## src/rtl/act_quant_ctrl_if.sv

```systemverilog
//==============================================================================
// Module      : act_quant_ctrl_if
// Description : Streaming signals of the activation-quantization sequencer:
//               accumulator handshake, quantizer side-band and SRAM write port.
// Revision    : 1.0 - initial release
//==============================================================================
`default_nettype none

interface act_quant_ctrl_if #(
    parameter int MAX_INPUT_WIDTH = 16,
    parameter int ADDR_WIDTH      = 12
);
    // Accumulator buffer handshake
    logic                         acc_vld;
    logic                         acc_rdy;
    // Quantizer array controls and result
    logic                         q_vld_i;
    logic [1:0]                   fmap_precision;
    logic [3:0]                   shift;
    logic [4:0]                   layer_num;
    logic                         q_vld_o;
    logic [8*MAX_INPUT_WIDTH-1:0] q_data_o;
    // Activation SRAM write port
    logic                         wr_en;
    logic                         wr_rdy;
    logic [ADDR_WIDTH-1:0]        wr_addr;
    logic [8*MAX_INPUT_WIDTH-1:0] wr_data;

    // Controller side
    modport master (
        input  acc_vld, q_vld_o, q_data_o, wr_rdy,
        output acc_rdy, q_vld_i, fmap_precision, shift, layer_num,
               wr_en, wr_addr, wr_data
    );

    // Environment side (accumulator buffer, quantizer, SRAM)
    modport slave (
        output acc_vld, q_vld_o, q_data_o, wr_rdy,
        input  acc_rdy, q_vld_i, fmap_precision, shift, layer_num,
               wr_en, wr_addr, wr_data
    );
endinterface

`default_nettype wire

```

## src/rtl/act_quant_ctrl.sv

```systemverilog
//==============================================================================
// Module      : act_quant_ctrl
// Description : Layer sequencer for the activation-quantization stage. Holds a
//               per-layer configuration table, drives static quantizer controls,
//               meters accumulator vectors with a credit counter and writes the
//               quantized vectors to SRAM through a small output FIFO.
// Revision    : 1.0 - initial release
//==============================================================================
`default_nettype none

module act_quant_ctrl #(
    parameter int NUM_LAYERS      = 21,
    parameter int MAX_INPUT_WIDTH = 16,
    parameter int ADDR_WIDTH      = 12,
    parameter int CNT_WIDTH       = 16,
    parameter int FIFO_DEPTH      = 4
) (
    input  wire logic                  clk,
    input  wire logic                  rstn,
    input  wire logic                  cfg_we,
    input  wire logic [4:0]            cfg_addr,
    input  wire logic [1:0]            cfg_precision,
    input  wire logic [3:0]            cfg_shift,
    input  wire logic [CNT_WIDTH-1:0]  cfg_count,
    input  wire logic [ADDR_WIDTH-1:0] cfg_base,
    input  wire logic                  start,
    input  wire logic [4:0]            start_layer,
    output logic                       busy,
    output logic                       done,
    output logic                       err,
    output logic                       ovf_err,
    act_quant_ctrl_if.master           bus
);
    localparam int DW = 8 * MAX_INPUT_WIDTH;
    localparam int PW = $clog2(FIFO_DEPTH);
    localparam logic [PW:0] c_CREDITS = (PW+1)'(FIFO_DEPTH);
    localparam logic [4:0]  c_LAYERS  = 5'(NUM_LAYERS);

    typedef enum logic [2:0] {
        S_IDLE  = 3'd0,
        S_LOAD  = 3'd1,
        S_RUN   = 3'd2,
        S_DRAIN = 3'd3,
        S_DONE  = 3'd4
    } state_t;

    state_t                r_state;
    logic [1:0]            r_tbl_prec  [NUM_LAYERS];
    logic [3:0]            r_tbl_shift [NUM_LAYERS];
    logic [CNT_WIDTH-1:0]  r_tbl_count [NUM_LAYERS];
    logic [ADDR_WIDTH-1:0] r_tbl_base  [NUM_LAYERS];
    logic [4:0]            r_sel;
    logic [1:0]            r_prec;
    logic [3:0]            r_shift;
    logic [4:0]            r_layer;
    logic [CNT_WIDTH-1:0]  r_count;
    logic [CNT_WIDTH-1:0]  r_issued;
    logic [CNT_WIDTH-1:0]  r_written;
    logic [PW:0]           r_outst;
    logic [ADDR_WIDTH-1:0] r_wr_addr;
    logic                  r_err;
    logic                  r_ovf;
    logic [DW-1:0]         r_mem [FIFO_DEPTH];
    logic [PW:0]           r_wptr;
    logic [PW:0]           r_rptr;

    logic w_empty, w_full, w_acc_rdy, w_issue, w_pop, w_push;

    // FIFO status and handshakes, all decoded from registered state
    assign w_empty   = (r_wptr == r_rptr);
    assign w_full    = (r_wptr[PW] != r_rptr[PW]) && (r_wptr[PW-1:0] == r_rptr[PW-1:0]);
    assign w_acc_rdy = (r_state == S_RUN) && (r_issued < r_count) && (r_outst < c_CREDITS);
    assign w_issue   = bus.acc_vld && w_acc_rdy;
    assign w_pop     = !w_empty && bus.wr_rdy;
    // A full FIFO still takes a push when the head leaves in the same cycle
    assign w_push    = bus.q_vld_o && (!w_full || w_pop);

    assign bus.acc_rdy        = w_acc_rdy;
    assign bus.q_vld_i        = w_issue;
    assign bus.fmap_precision = r_prec;
    assign bus.shift          = r_shift;
    assign bus.layer_num      = r_layer;
    assign bus.wr_en          = !w_empty;
    assign bus.wr_addr        = r_wr_addr;
    assign bus.wr_data        = r_mem[r_rptr[PW-1:0]];
    assign busy               = (r_state != S_IDLE);
    assign done               = (r_state == S_DONE);
    assign err                = r_err;
    assign ovf_err            = r_ovf;

    // Configuration table: writable in any state, out-of-range entries ignored
    always_ff @(posedge clk or negedge rstn) begin
        if (!rstn) begin
            for (int i = 0; i < NUM_LAYERS; i++) begin
                r_tbl_prec[i]  <= '0;
                r_tbl_shift[i] <= '0;
                r_tbl_count[i] <= '0;
                r_tbl_base[i]  <= '0;
            end
        end else if (cfg_we && (cfg_addr < c_LAYERS)) begin
            r_tbl_prec[cfg_addr]  <= cfg_precision;
            r_tbl_shift[cfg_addr] <= cfg_shift;
            r_tbl_count[cfg_addr] <= cfg_count;
            r_tbl_base[cfg_addr]  <= cfg_base;
        end
    end

    // Layer sequencer: latches controls in LOAD, tracks issue/write credits
    always_ff @(posedge clk or negedge rstn) begin
        if (!rstn) begin
            r_state   <= S_IDLE;
            r_sel     <= '0;
            r_prec    <= '0;
            r_shift   <= '0;
            r_layer   <= '0;
            r_count   <= '0;
            r_issued  <= '0;
            r_written <= '0;
            r_outst   <= '0;
            r_wr_addr <= '0;
            r_err     <= 1'b0;
        end else begin
            r_err <= 1'b0;
            // Every write lands at the next address; LOAD below overrides
            if (w_pop) begin
                r_wr_addr <= r_wr_addr + 1'b1;
            end
            if ((r_state == S_RUN) || (r_state == S_DRAIN)) begin
                if (w_issue) begin
                    r_issued <= r_issued + 1'b1;
                end
                if (w_pop) begin
                    r_written <= r_written + 1'b1;
                end
                if (w_issue && !w_pop) begin
                    r_outst <= r_outst + 1'b1;
                end else if (!w_issue && w_pop) begin
                    r_outst <= r_outst - 1'b1;
                end
            end
            case (r_state)
                S_IDLE: begin
                    if (start) begin
                        if (start_layer < c_LAYERS) begin
                            r_sel   <= start_layer;
                            r_state <= S_LOAD;
                        end else begin
                            r_err <= 1'b1;
                        end
                    end
                end
                S_LOAD: begin
                    r_prec    <= r_tbl_prec[r_sel];
                    r_shift   <= r_tbl_shift[r_sel];
                    r_layer   <= r_sel;
                    r_count   <= r_tbl_count[r_sel];
                    r_issued  <= '0;
                    r_written <= '0;
                    r_outst   <= '0;
                    r_wr_addr <= r_tbl_base[r_sel];
                    r_state   <= (r_tbl_count[r_sel] == '0) ? S_DONE : S_RUN;
                end
                S_RUN: begin
                    if (w_issue && ((r_issued + 1'b1) == r_count)) begin
                        r_state <= S_DRAIN;
                    end
                end
                S_DRAIN: begin
                    if (w_pop && ((r_written + 1'b1) == r_count)) begin
                        r_state <= S_DONE;
                    end
                end
                S_DONE: begin
                    r_state <= S_IDLE;
                end
                default: begin
                    r_state <= S_IDLE;
                end
            endcase
        end
    end

    // Output FIFO pointers and sticky overflow flag
    always_ff @(posedge clk or negedge rstn) begin
        if (!rstn) begin
            r_wptr <= '0;
            r_rptr <= '0;
            r_ovf  <= 1'b0;
        end else begin
            if (w_push) begin
                r_wptr <= r_wptr + 1'b1;
            end
            if (w_pop) begin
                r_rptr <= r_rptr + 1'b1;
            end
            if (bus.q_vld_o && !w_push) begin
                r_ovf <= 1'b1;
            end
        end
    end

    // FIFO storage; contents are qualified by the pointers only
    always_ff @(posedge clk) begin
        if (w_push) begin
            r_mem[r_wptr[PW-1:0]] <= bus.q_data_o;
        end
    end
endmodule

`default_nettype wire

```

## src/flat_wrapper.sv

```systemverilog
// flat-port wrapper written by rule: the top's interface ports become plain ports
module act_quant_ctrl_flat 
#(
    parameter int NUM_LAYERS      = 21,
    parameter int MAX_INPUT_WIDTH = 16,
    parameter int ADDR_WIDTH      = 12,
    parameter int CNT_WIDTH       = 16,
    parameter int FIFO_DEPTH      = 4
)
  (clk, rstn, cfg_we, cfg_addr, cfg_precision, cfg_shift, cfg_count, cfg_base, start, start_layer, busy, done, err, ovf_err, bus_acc_vld, bus_q_vld_o, bus_q_data_o, bus_wr_rdy, bus_acc_rdy, bus_q_vld_i, bus_fmap_precision, bus_shift, bus_layer_num, bus_wr_en, bus_wr_addr, bus_wr_data);
  act_quant_ctrl_if #(.MAX_INPUT_WIDTH(MAX_INPUT_WIDTH), .ADDR_WIDTH(ADDR_WIDTH)) bus_i ();
  input  wire logic clk;
  input  wire logic rstn;
  input  wire logic cfg_we;
  input  wire logic [4:0] cfg_addr;
  input  wire logic [1:0] cfg_precision;
  input  wire logic [3:0] cfg_shift;
  input  wire logic [CNT_WIDTH-1:0] cfg_count;
  input  wire logic [ADDR_WIDTH-1:0] cfg_base;
  input  wire logic start;
  input  wire logic [4:0] start_layer;
  output logic busy;
  output logic done;
  output logic err;
  output logic ovf_err;
  input wire logic [$bits(bus_i.acc_vld)-1:0] bus_acc_vld;
  input wire logic [$bits(bus_i.q_vld_o)-1:0] bus_q_vld_o;
  input wire logic [$bits(bus_i.q_data_o)-1:0] bus_q_data_o;
  input wire logic [$bits(bus_i.wr_rdy)-1:0] bus_wr_rdy;
  output wire logic [$bits(bus_i.acc_rdy)-1:0] bus_acc_rdy;
  output wire logic [$bits(bus_i.q_vld_i)-1:0] bus_q_vld_i;
  output wire logic [$bits(bus_i.fmap_precision)-1:0] bus_fmap_precision;
  output wire logic [$bits(bus_i.shift)-1:0] bus_shift;
  output wire logic [$bits(bus_i.layer_num)-1:0] bus_layer_num;
  output wire logic [$bits(bus_i.wr_en)-1:0] bus_wr_en;
  output wire logic [$bits(bus_i.wr_addr)-1:0] bus_wr_addr;
  output wire logic [$bits(bus_i.wr_data)-1:0] bus_wr_data;
  assign bus_i.acc_vld = bus_acc_vld;
  assign bus_i.q_vld_o = bus_q_vld_o;
  assign bus_i.q_data_o = bus_q_data_o;
  assign bus_i.wr_rdy = bus_wr_rdy;
  assign bus_acc_rdy = bus_i.acc_rdy;
  assign bus_q_vld_i = bus_i.q_vld_i;
  assign bus_fmap_precision = bus_i.fmap_precision;
  assign bus_shift = bus_i.shift;
  assign bus_layer_num = bus_i.layer_num;
  assign bus_wr_en = bus_i.wr_en;
  assign bus_wr_addr = bus_i.wr_addr;
  assign bus_wr_data = bus_i.wr_data;
  act_quant_ctrl #(.NUM_LAYERS(NUM_LAYERS), .MAX_INPUT_WIDTH(MAX_INPUT_WIDTH), .ADDR_WIDTH(ADDR_WIDTH), .CNT_WIDTH(CNT_WIDTH), .FIFO_DEPTH(FIFO_DEPTH)) u_core (.clk(clk), .rstn(rstn), .cfg_we(cfg_we), .cfg_addr(cfg_addr), .cfg_precision(cfg_precision), .cfg_shift(cfg_shift), .cfg_count(cfg_count), .cfg_base(cfg_base), .start(start), .start_layer(start_layer), .busy(busy), .done(done), .err(err), .ovf_err(ovf_err), .bus(bus_i));
endmodule
```

## config.mk

```make
export PLATFORM = ihp-sg13g2
export DESIGN_NAME = act_quant_ctrl_flat
export DESIGN_NICKNAME = d
export VERILOG_FILES = /design/src/rtl/act_quant_ctrl_if.sv /design/src/rtl/act_quant_ctrl.sv /design/src/flat_wrapper.sv
export SDC_FILE = /design/constraint.sdc
export NUM_CORES = 2
export LEC_CHECK = 0
export BUFFER_PORTS_ARGS = -buffer_cell sg13g2_buf_2
export CAP_MARGIN = 5
export CORE_MARGIN = 20
export CORE_UTILIZATION = 61
export CTS_BUF_LIST = sg13g2_buf_8
export CTS_CLUSTER_SIZE = 4
export DETAILED_ROUTE_END_ITERATION = 8
export GPL_TIMING_DRIVEN = 0
export PLACE_DENSITY = 0.92
export SLEW_MARGIN = 10
export SYNTH_ARGS = -nofsm -noshare
export SYNTH_HDL_FRONTEND = slang
export SYNTH_SLANG_ARGS = --single-unit
```

## constraint.sdc

```tcl
create_clock -name clk -period 2.53 [get_ports clk]
set_input_delay 0.506 -clock clk [delete_from_list [all_inputs] [get_ports clk]]
set_output_delay 0.506 -clock clk [all_outputs]
set_load 0.02 [all_outputs]
```

==> reports/results.ini <==
[outcome]
outcome=finished with violations
violations=fanout limit, setup timing

[detailed_routing]
postRouteAntennaNets=0
drt-total-wl_mm=300.4
firstDrtPassIters=5
drt_iter0_drc=4561
wire_per_inst_um=51.20
route.detailed.drc=0
via_per_inst=7.852
dr_total_vias=46070

[floorplan]
die_h_um=466.2
dieWidth_um=466.2
row_count=112
tap_cells=0
top_level_ports=337
core-area_mm2=0.1803
die_area_mm2=0.2174
start_util_pct=61.48

[finish]
diodes=0
layout-drive-gt1-share_pct=17.04
fill_cells=6004
area_delta_synth_final_pct=18.81
num-nets-final=6021

[power_and_ir_drop]
power_density_mw_per_mm2=653.3
p_sw_w=0.02273
p_int_w=0.06328
p_comb_share_pct=30.1
p_total_w=0.08602
swShare_pct=26.43
p_leak_nw=4326
p_seq_share_pct=46.8
ir_worst_vdd_v=0.01407
clockPowerShare_pct=23.1

[timing]
fin_crit_sh_pct=100.1
fmax_mhz=395.0
drv_fanout=1
tns_ns=-0.001351
slew_headroom_pct=71.65
hold_viol=0
drv_slew=0
whs_ns=0.2362
tightest_slew_ns=0.7109
setup_viol=1
fin_ws_ns=-0.001351
fin_crit_ns=2.531
skew_ns=0.02663

[critical_path]
critPathLaunchType=flop
crit_family=buffers and inverters
crit_required_ns=2.87
cp.depth=16
crit_top_cell=buf_4
cp_max_fo=8
arrival_ns=2.87
slowest_stage=a22oi_1
cp-end-kind=flop
slowest_delay_ns=0.30
criticalPathCategory=reg -> reg
cp_num_buf_inv=12
rr_worst_depth=16
crit_chain=buf_4, buf_4, buf_4, buf_8, buf_4, buf_4, buf_8, buf_8, buf_4, buf_8, buf_4, buf_8, mux4_1, mux2_1, a22oi_1, o21ai_1

[yosys]
synth.area.mux_share_pct=31.10
ys_seq_area_share_pct=58.18
synth_xor_area_share_pct=0.7467
synth_comb_area_leader=multiplexers
syn_area_mm2=0.1108
synth_ff_type=dfrbpq_1
ys_warn_count=1
syn_inst=4151
ys_types=40
synth-simple-area-share_pct=3.479
synth_seq_cells=1316
synth-compound-area-share_pct=2.481
avgSynthCellArea_um2=26.69

[cts]
clockRootBuffer=buf_8
clk_pin_slew_ns=0.03
cts.sinks=1316
clk_latency_ns=0.49
clk_path_buf_depth=4
cts_max_level=6
cts_tree=done
numCtsBuffers=410
cts_hold_buf=0

[placed_design]
io_buffers=299
hpwl_mm=188.6
place_congestion=0.4895

[grt]
antenna_found_initial=0
grt_max_degree=17
first_global_vias=45080
grt_use_total_pct=16.70
grt_overflow=0
grt_pass1_wl_mm=408.9

[job]
max_cap_violations=0

[hold_path]
min_delay_path_depth=2
hold_class=in -> reg

==> per-layer routing <==
metal   global-route usage (%)  share of wire, %  routed length (um)
Metal2                   40.41                47              141600
Metal3                   24.57                40              120400
Metal4                   3.581                12               35980
Metal5                 0.09350              0.81                2425
==> power by group through the flow <==
stage | registers [W] | clock network (W) | logic [W]
after floorplan | 0.0391 | 0 | 0.0165
after global placement | 0.0402 | 0 | 0.0224
after detailed placement | 0.0400 | 0 | 0.0239
after CTS | 0.0400 | 0.0194 | 0.0248
after global routing | 0.0406 | 0.0205 | 0.0268
final | 0.0403 | 0.0199 | 0.0259
==> state kept, by name, indices dropped and copies added, names as in the netlist, 2 cells and up <==
register,cells
u_core.r_issued,16
u_core.r_outst,3
u_core.r_tbl_prec,42
u_core.bus.layer_num,5
u_core.bus.fmap_precision,2
u_core.r_tbl_shift,84
u_core.r_state,3
u_core.r_mem,512
u_core.r_written,16
u_core.r_tbl_count,336
u_core.bus.wr_addr,12
u_core.r_count,16
u_core.bus.shift,4
u_core.r_tbl_base,252
u_core.r_sel,5
u_core.r_rptr,3
u_core.r_wptr,3
==> area by class of cell <==
type	count	area, um2	area share, %
flip-flops and latches	1316	64470	48.97
multi-input cells	2343	41910	31.83
inverters	30	179.6	0.1364
clock buffers	437	10310	7.829
repair buffers	768	6741	5.120
tie cells	512	3716	2.822
plain buffers	461	4335	3.292
==> stage by stage <==
step,area [um2],setup WS (ns),utilization [%],std cells
after floorplan,114500,0.7511,-,4662
after global placement,117200,-7.727,65.04,4961
after detailed placement,120500,-1.289,66.83,5406
after CTS,131300,0.0009286,72.84,5854
after global routing,131700,-0.01498,73.04,5867
final,131700,-0.001351,73.04,5867
==> repair_timing <==
item / 4_1_cts / 5_1_grt
pin swaps: 8 / 12
gates cloned: 0 / 0
resized for setup: 116 / 50
setup buffers: 11 / 13
setup endpoints to repair: 150 / 113
==> path summary, 6_finish.rpt <==
path,end,slack [ns],from
worst max-delay path,u_core.bus.wr_addr[5]$_DFFE_PN0P_,-0.001,u_core.r_sel[0]$_DFFE_PN0P_
worst min-delay path,u_core.r_mem[2][83]$_DFFE_PP_,0.24,bus_q_data_o[83]
worst max register to register,u_core.bus.wr_addr[5]$_DFFE_PN0P_,-0.001,u_core.r_sel[0]$_DFFE_PN0P_
worst min register to register,u_core.r_rptr[2]$_DFFE_PN0P_,0.31,u_core.r_rptr[2]$_DFFE_PN0P_
max in group asynchronous,u_core.r_tbl_shift[6]$_DFFE_PN0P_,0.31,rstn
min in group asynchronous,u_core.r_tbl_base[95]$_DFFE_PN0P_,0.89,rstn
==> cell usage after synthesis (all sizes together) (27+ instances only) <==
cell type	instances	share of area, %
a21oi	78	0.64
a22oi	47	0.46
and2	27	0.22
buf	461	3.8
dfrbpq	1316	58
inv	30	0.16
mux2	1303	21
mux4	284	9.8
nand2	91	0.60
nand2b	46	0.39
nand3	33	0.27
nor2	83	0.56
nor2b	30	0.25
nor3	37	0.32
o21ai	115	0.94
xnor2	39	0.51
==> kinds of logic (layout without fill, tap and decap cells) <==
| kind of cell | after synthesis | in the layout |
|---|---|---|
| AO/OA/AOI/OAI | 275 | 275 |
| buffers and inverters | 491 | 1696 |
| multiplexers | 1587 | 1587 |
| other | 1 | 512 |
| AND/OR/NAND/NOR | 424 | 424 |
| flip-flops | 1316 | 1316 |
| XOR/XNOR | 57 | 57 |
==> cell usage in the layout (no fill, tap or decap), drive strengths merged <==
cell / netlist / routed
a21o: 14 / 14
a21oi: 78 / 78
a221oi: 21 / 21
a22oi: 47 / 47
and2: 27 / 27
and3: 7 / 7
and4: 9 / 9
buf: 461 / 1666
dfrbpq: 1316 / 1316
inv: 30 / 30
mux2: 1303 / 1303
mux4: 284 / 284
nand2: 91 / 91
nand2b: 46 / 46
nand3: 33 / 33
nand3b: 9 / 9
nand4: 16 / 16
nor2: 83 / 83
nor2b: 30 / 30
nor3: 37 / 37
nor4: 15 / 15
o21ai: 115 / 115
or2: 6 / 6
or3: 9 / 9
or4: 6 / 6
tiehi: 1 / 512
xnor2: 39 / 39
xor2: 18 / 18
Power figures use the tool's default switching activity.
